### src/rtl/exception_seq.sv
// Exception entry sequencer: saves EPC, fetches the handler byte from the vector table, loads PC.
// Optional feature: define EXC_CAUSE_REG_EN to keep a latched cause code; otherwise cause is tied to 2'b00.
module exception_seq #(
  parameter int MEM_WAIT = 1
) (
  input  logic        clk,
  input  logic        reset,
  input  logic        exc_opcode,
  input  logic        exc_ovf,
  input  logic        exc_div0,
  input  logic [31:0] pc_in,
  input  logic [31:0] mem_data,
  output logic [2:0]  iord_sel,
  output logic        mem_rd,
  output logic        epc_wr,
  output logic [31:0] epc_val,
  output logic        pc_wr,
  output logic [31:0] pc_val,
  output logic        stall,
  output logic        exc_done,
  output logic [1:0]  cause
);

  localparam logic [2:0] IDLE = 3'd0;
  localparam logic [2:0] SAVE = 3'd1;
  localparam logic [2:0] ADDR = 3'd2;
  localparam logic [2:0] WAIT = 3'd3;
  localparam logic [2:0] LOAD = 3'd4;

  localparam logic [1:0] WAIT_INIT = 2'(MEM_WAIT - 1);

  logic [2:0]  state;
  logic [2:0]  state_nxt;
  logic [2:0]  vec;
  logic [2:0]  vec_sel;
  logic [1:0]  wait_cnt;
  logic [31:0] epc_q;
  logic [31:0] pc_q;
  logic        any_exc;
  logic        unused_mem_bits;

  assign any_exc         = exc_opcode | exc_ovf | exc_div0;
  assign unused_mem_bits = ^mem_data[31:8];

  // Fixed priority: opcode beats overflow beats divide-by-zero.
  always_comb begin
    vec_sel = 3'b000;
    if (exc_opcode)    vec_sel = 3'b010;
    else if (exc_ovf)  vec_sel = 3'b011;
    else if (exc_div0) vec_sel = 3'b100;
  end

  always_comb begin
    state_nxt = state;
    case (state)
      IDLE:    if (any_exc) state_nxt = SAVE;
      SAVE:    state_nxt = ADDR;
      ADDR:    state_nxt = WAIT;
      WAIT:    if (wait_cnt == 2'd0) state_nxt = LOAD;
      LOAD:    state_nxt = IDLE;
      default: state_nxt = IDLE;
    endcase
  end

  // The wait counter is armed in ADDR so WAIT lasts exactly MEM_WAIT cycles.
  always_ff @(posedge clk) begin
    if (reset) begin
      state    <= IDLE;
      vec      <= 3'b000;
      wait_cnt <= 2'd0;
      epc_q    <= 32'd0;
      pc_q     <= 32'd0;
    end else begin
      state <= state_nxt;
      if (state == IDLE && any_exc) begin
        vec   <= vec_sel;
        epc_q <= pc_in - 32'd4;
      end
      if (state == ADDR) begin
        wait_cnt <= WAIT_INIT;
      end else if (state == WAIT && wait_cnt != 2'd0) begin
        wait_cnt <= wait_cnt - 2'd1;
      end
      if (state == WAIT && wait_cnt == 2'd0) begin
        pc_q <= {24'd0, mem_data[7:0]};
      end
    end
  end

  assign iord_sel = (state == ADDR || state == WAIT || state == LOAD) ? vec : 3'b000;
  assign mem_rd   = (state == ADDR) || (state == WAIT);
  assign epc_wr   = (state == SAVE);
  assign pc_wr    = (state == LOAD);
  assign exc_done = (state == LOAD);
  assign stall    = (state != IDLE);
  assign epc_val  = epc_q;
  assign pc_val   = pc_q;

`ifdef EXC_CAUSE_REG_EN
  logic [1:0] cause_q;
  logic [1:0] cause_sel;

  always_comb begin
    cause_sel = 2'b00;
    if (exc_opcode)    cause_sel = 2'b01;
    else if (exc_ovf)  cause_sel = 2'b10;
    else if (exc_div0) cause_sel = 2'b11;
  end

  // Loaded together with the vector so the code is visible from SAVE onward.
  always_ff @(posedge clk) begin
    if (reset) begin
      cause_q <= 2'b00;
    end else if (state == IDLE && any_exc) begin
      cause_q <= cause_sel;
    end
  end

  assign cause = cause_q;
`else
  assign cause = 2'b00;
`endif

endmodule
### config.mk
export PLATFORM = ihp-sg13g2
export DESIGN_NAME = exception_seq
export DESIGN_NICKNAME = d
export VERILOG_FILES = /design/src/rtl/exception_seq.sv
export SDC_FILE = /design/constraint.sdc
export NUM_CORES = 1
export LEC_CHECK = 0
export BUFFER_PORTS_ARGS = -buffer_cell sg13g2_buf_2
export CORE_ASPECT_RATIO = 0.7
export CORE_MARGIN = 20
export CORE_UTILIZATION = 44
export DETAILED_ROUTE_END_ITERATION = 7
export PLACE_DENSITY = 0.75
export SYNTH_ARGS = -nofsm -noshare
export SYNTH_HDL_FRONTEND = slang
export SYNTH_SLANG_ARGS = --single-unit
### constraint.sdc
create_clock -name clk -period 1.1 [get_ports clk]
set_input_delay 0.055 -clock clk [delete_from_list [all_inputs] [get_ports clk]]
set_output_delay 0.055 -clock clk [all_outputs]
set_load 0.01 [all_outputs]
==> results of run 1 <==
## where the power goes
part	internal, uW	switching (uW)	total (uW)
clock network	301	373	674
logic	330	392	722
registers	2570	60.2	2630
## routing by layer
layer	part of all wire	up-vias	track usage	wire length, um
Metal1	-	1413	-	-
Metal2	0.52	1064	0.1743	6008
Metal3	0.46	25	0.1168	5319
Metal4	0.012	0	0.001096	135
Metal5	0	-	0	0
## cell type report
class | count | area (sq um) | share of cell area
Inverter | 9 | 48.99 | 0.007313
Tie cell | 74 | 537.1 | 0.08017
Clock buffer | 9 | 130.6 | 0.01950
Timing Repair Buffer | 153 | 1470 | 0.2194
Sequential cell | 48 | 2353 | 0.3513
Multi-Input combinational cell | 213 | 2159 | 0.3223
## synthesized netlist by cell type (5+ instances only)
| cell | instances |
|---|---|
| nor3_1 | 17 |
| xor2_1 | 6 |
| inv_1 | 9 |
| o21ai_1 | 37 |
| a21oi_1 | 47 |
| xnor2_1 | 9 |
| nor2_1 | 12 |
| and4_1 | 5 |
| nand2b_1 | 8 |
| buf_8 | 5 |
| nand2_1 | 22 |
| nor3_2 | 6 |
| dfrbpq_1 | 48 |
| buf_1 | 34 |
| and2_1 | 8 |
## flip-flops by register name, indices dropped and copies added (netlist names)
| signal | cells |
|---|---|
| epc_val | 32 |
| pc_val | 8 |
| state | 3 |
| vec | 3 |
| wait_cnt | 2 |
## cells by family (layout without fill, tap and decap cells)
logic type,count (synthesis),count (layout),synth area share
and+or+nand+nor,111,111,0.2279
buffers and inverters,52,171,0.09260
xor gates and xnor gates,15,15,0.04375
AOI/OAI and AO/OA,87,87,0.1604
DFF,48,48,0.4725
other,2,74,0.002917
## through the flow
step / hold slack (ns) / instances
2_1_floorplan: 0.1608 / 387
3_3_place_gp: 0.2225 / 482
3_5_place_dp: 0.2272 / 482
4_1_cts: 0.01302 / 506
5_1_grt: 0.02738 / 506
6_report: 0.02566 / 506
## repair_timing
| item | in CTS | in global routing |
|---|---|---|
| hold buffers | 12 | 0 |
| setup buffers | 3 | 0 |
| setup endpoints to repair | 3 | 27 |
| pin swaps | 2 | 1 |
| gates resized for setup | 2 | 11 |
| hold endpoints to repair | 12 | 0 |
| gates cloned | 0 | 0 |
## worst max-delay path: stages, from the launching register on
cell and delay [ns]:
dfrbpq_1 0.20, nor3_2 0.11, nor2b_2 0.18, buf_8 0.11, buf_2 0.10, and4_1 0.17
nor3_2 0.04
## final timing paths
check	start	endpoint	slack, ns	depth (start not counted)
max reg2reg	state[2]$_SDFFE_PP0P_	epc_val[31]$_SDFFE_PP0P_	0.08	6
min	pc_in[25]	epc_val[25]$_SDFFE_PP0P_	0.03	3
max	state[2]$_SDFFE_PP0P_	epc_val[31]$_SDFFE_PP0P_	0.08	6
min reg2reg	vec[2]$_SDFFE_PP0P_	vec[2]$_SDFFE_PP0P_	0.30	2
==> results_dict.tcl, run 1 <==
set metrics [dict create \
    path_class "register to register" \
    final_common_cell "buf_2" \
    placed_area_sq_um 6305 \
    gp_congestion 0.5444 \
    wl_per_cell_um 22.65 \
    clock_latency_ns 0.24 \
    synth_top_area_cell "dfrbpq_1" \
    drv_slew 0 \
    layout_min_cycle_time_ns 1.021 \
    dpl.hpwl_mm 9.415 \
    grt_first_pass_wirelength_mm 17.06 \
    cts-htree-levels 3 \
    dp_slack_ns -0.06855 \
    die_height_um 129.0 \
    grt_max_degree 9 \
    tap_cells 0 \
    gr-total-overflow 0 \
    hold_class "input port to register" \
    drv_fanout 0 \
    antenna_found_initial 0 \
    stdcell_area_sq_um 6699 \
    drt_wl_total_mm 11.46 \
    fillers 580 \
    fin_crit_sh 0.9286 \
    synth_seq_area_share 0.4725 \
    first_pass_iters 4 \
    portBuffers 92 \
    synth_area_per_cell_sq_um 15.80 \
    synth-seq-cells 48 \
    leakagePower_uw 0.2706 \
    vias_per_cell 4.945 \
    rows 22 \
    setup_tns_ns 0 \
    final_cell_mix "buf_2 (103), tiehi (48), dfrbpq_1 (47), a21oi_1 (46), o21ai_1 (37)" \
    fin_skew_ns 0.005339 \
    vdd_drop_max_mv 7.957 \
    clkSinkCount 48 \
    mappedNetlistArea_sq_um 4977 \
    outcome "complete, no violations" \
    drive_above_1_share 0.2708 \
    required_ns 1.22 \
    synth_area_leaders "dfrbpq_1 (47%), a21oi_1 (8.6%), o21ai_1 (6.7%), buf_1 (5.0%), nand2_1 (3.2%)" \
    clk_pin_slew_worst_paths_ns 0.05 \
    drcViolationCount 0 \
    dieWidth_um 167.1 \
    initial_core_util 0.4723 \
    cts_buffer_depth 2 \
    ioPinCount 143 \
    netlist_instances 315 \
    worstSetupEndpointType "register" \
    tightest_slew_ns 0.2514 \
    ant_nets 0 \
    startpoint_type "register" \
    p_total_uw 4024 \
    p_per_area_nw_per_um2 600.7 \
    grt_pass1_vias 2635 \
    synth_top_area_frac 0.4725 \
    grt_use_total 0.07099 \
    cts_tree "built" \
    critPathMaxFanout 7 \
    final_net_count 577 \
    max_freq_ghz 0.9790 \
    relSlewSlack 0.8997 \
    diodes 0 \
    setup_ws_ns 0.07851 \
    synth.distinct_cells 34 \
    die_area_sq_um 21550 \
    synth_ff_type "dfrbpq_1" \
    drt_iter0_drc 83 \
    root_buffer "buf_4" \
    postLayoutCoreUtil 0.6357 \
    yosysWarnings 1 \
    finalSetupViolCount 0 \
    coreArea_sq_um 10540 \
    rsz0062_at_grt "no" \
    arrival_ns 1.14 \
    timing.final.hold_violations 0 \
    cap_violations 0 \
    numCtsBuffers 9 \
    vias 2502 \
    syn2layout_area_growth_pct 34.60 \
]
Power figures use the tool's default switching activity.
==> inputs of run 2 (changes only) <==
--- a/config.mk
+++ b/config.mk
@@ -11,6 +11,7 @@
 export CORE_UTILIZATION = 44
 export DETAILED_ROUTE_END_ITERATION = 7
 export PLACE_DENSITY = 0.75
+export REMOVE_ABC_BUFFERS = 1
 export SYNTH_ARGS = -nofsm -noshare
 export SYNTH_HDL_FRONTEND = slang
 export SYNTH_SLANG_ARGS = --single-unit
==> results_dict.tcl, run 2 (synthesis results as in run 1) <==
set metrics [dict create \
    gp_congestion 0.5593 \
    leakagePower_uw 0.2754 \
    syn2layout_area_growth_pct 35.65 \
    layout_min_cycle_time_ns 1.046 \
    antenna_found_initial 0 \
    vdd_drop_max_mv 6.988 \
    required_ns 1.21 \
    outcome "complete, no violations" \
    cts_tree "built" \
    grt_pass1_vias 2850 \
    drive_above_1_share 0.2750 \
    hold_class "input port to register" \
    fin_skew_ns 0.005306 \
    dpl.hpwl_mm 9.707 \
    finalSetupViolCount 0 \
    grt_max_degree 9 \
    setup_tns_ns 0 \
    largest_reg_flops 32 \
    ff2ff_setup_slack_ns 0.05 \
    drv_slew 0 \
    root_buffer "buf_4" \
    diodes 0 \
    ant_nets 0 \
    final_common_cell "buf_2" \
    drt_wl_total_mm 12.07 \
    max_freq_ghz 0.9560 \
    p_per_area_nw_per_um2 600.5 \
    fin_crit_sh 0.9510 \
    tap_cells 0 \
    clkSinkCount 48 \
    crit_chain "buf_8 -> buf_1 -> inv_1 -> nor4_2 -> buf_4 -> nand2_1 -> a21oi_1" \
    cap_violations 0 \
    drt_iter0_drc 81 \
    vias_per_cell 5.179 \
    worstSetupEndpointType "register" \
    arrival_ns 1.16 \
    grt_first_pass_wirelength_mm 18.38 \
    slowest_stage "dfrbpq_2" \
    final_cell_mix "buf_2 (101), tiehi (48), a21oi_1 (46), dfrbpq_1 (45), o21ai_1 (37)" \
    numCtsBuffers 9 \
    cpPeakStageDelay_ns 0.22 \
    coreArea_sq_um 10540 \
    cts_buffer_depth 2 \
    relSlewSlack 0.9064 \
    gr-total-overflow 0 \
    die_area_sq_um 21550 \
    first_pass_iters 4 \
    tightest_slew_ns 0.2347 \
    clock_latency_ns 0.23 \
    startpoint_type "register" \
    drcViolationCount 0 \
    timing.final.hold_violations 0 \
    hold-worst-slack_ns 0.03677 \
    rsz0062_at_grt "yes" \
    rows 22 \
    drv_fanout 0 \
    wl_per_cell_um 23.70 \
    initial_core_util 0.4723 \
    portBuffers 92 \
    ioPinCount 143 \
    vias 2636 \
    path_class "register to register" \
    grt_use_total 0.07613 \
    cts-htree-levels 3 \
    die_height_um 129.0 \
    clk_pin_slew_worst_paths_ns 0.05 \
    final_net_count 580 \
    dieWidth_um 167.1 \
    critPathMaxFanout 8 \
    fillers 557 \
]
[run 2: cell count changes in the layout (fill, tap and decap cells not counted)]
cell           before  now
buf_2             103  101
dfrbpq_1           47   45
dlygate4sd3_1      12   13
buf_4              11   14
buf_1              33   34
dfrbpq_2            1    3
[run 2: cell type report]
type	count	area (sq um)	area share
Clock buffer	9	130.6	0.01935
Inverter	9	48.99	0.007256
Multi-Input combinational cell	213	2159	0.3198
Sequential cell	48	2357	0.3491
Tie cell	74	537.1	0.07955
Timing Repair Buffer	156	1519	0.2249
[run 2: metal layers]
| metal | track usage | vias up | routed length [um] | share of wire |
|---|---|---|---|---|
| Metal2 | 0.1846 | 1177 | 6434 | 0.53 |
| Metal1 | - | 1421 | - | - |
| Metal5 | 0 | - | 24 | 0.0020 |
| Metal4 | 0 | 2 | 123 | 0.010 |
| Metal3 | 0.1278 | 36 | 5483 | 0.45 |
[run 2: metrics by stage]
| step | setup slack [ns] | total power (uW) | std cells | area, sq um | util |
|---|---|---|---|---|---|
| floorplan | -0.4529 | 2954 | 344 | 5088 | - |
| global route | -0.02839 | 4235 | 509 | 6751 | 0.6407 |
| CTS | 0.001146 | 4061 | 503 | 6666 | 0.6326 |
| detailed placement | -0.02401 | 3335 | 480 | 6318 | 0.5995 |
| finish | 0.05394 | 4054 | 509 | 6751 | 0.6407 |
| global placement | -0.003712 | 3314 | 480 | 6318 | 0.5995 |
[run 2: path summary, 6_finish.rpt]
check / from / cells past startpoint / end
hold reg to reg: epc_val[0]$_SDFFE_PP0P_ / 2 / epc_val[0]$_SDFFE_PP0P_
setup reg to reg: state[0]$_SDFFE_PP0P_ / 7 / pc_val[0]$_SDFFE_PP0P_
setup / recovery: state[0]$_SDFFE_PP0P_ / 7 / pc_val[0]$_SDFFE_PP0P_
hold / removal: pc_in[25] / 3 / epc_val[25]$_SDFFE_PP0P_
[run 2: worst max-delay path, delay by kind of cell (launching register included)]
| kind | cells | cell delay, ns |
|---|---|---|
| buffers and inverters | 4 | 0.38 |
| and+or+nand+nor | 2 | 0.26 |
| DFF | 1 | 0.22 |
| AOI/OAI and AO/OA | 1 | 0.07 |
[run 2: timing repair]
action	4_1_cts	5_1_grt
setup buffers	2	5
hold buffers	12	1
pin swaps	0	6
setup endpoints to repair	3	24
resized for setup	3	7
hold endpoints to repair	11	1
[run 2: power breakdown]
part	switching (uW)	total [uW]	internal (uW)
Clock	390	692	301
Sequential	59.6	2630	2570
Combinational	397	734	338
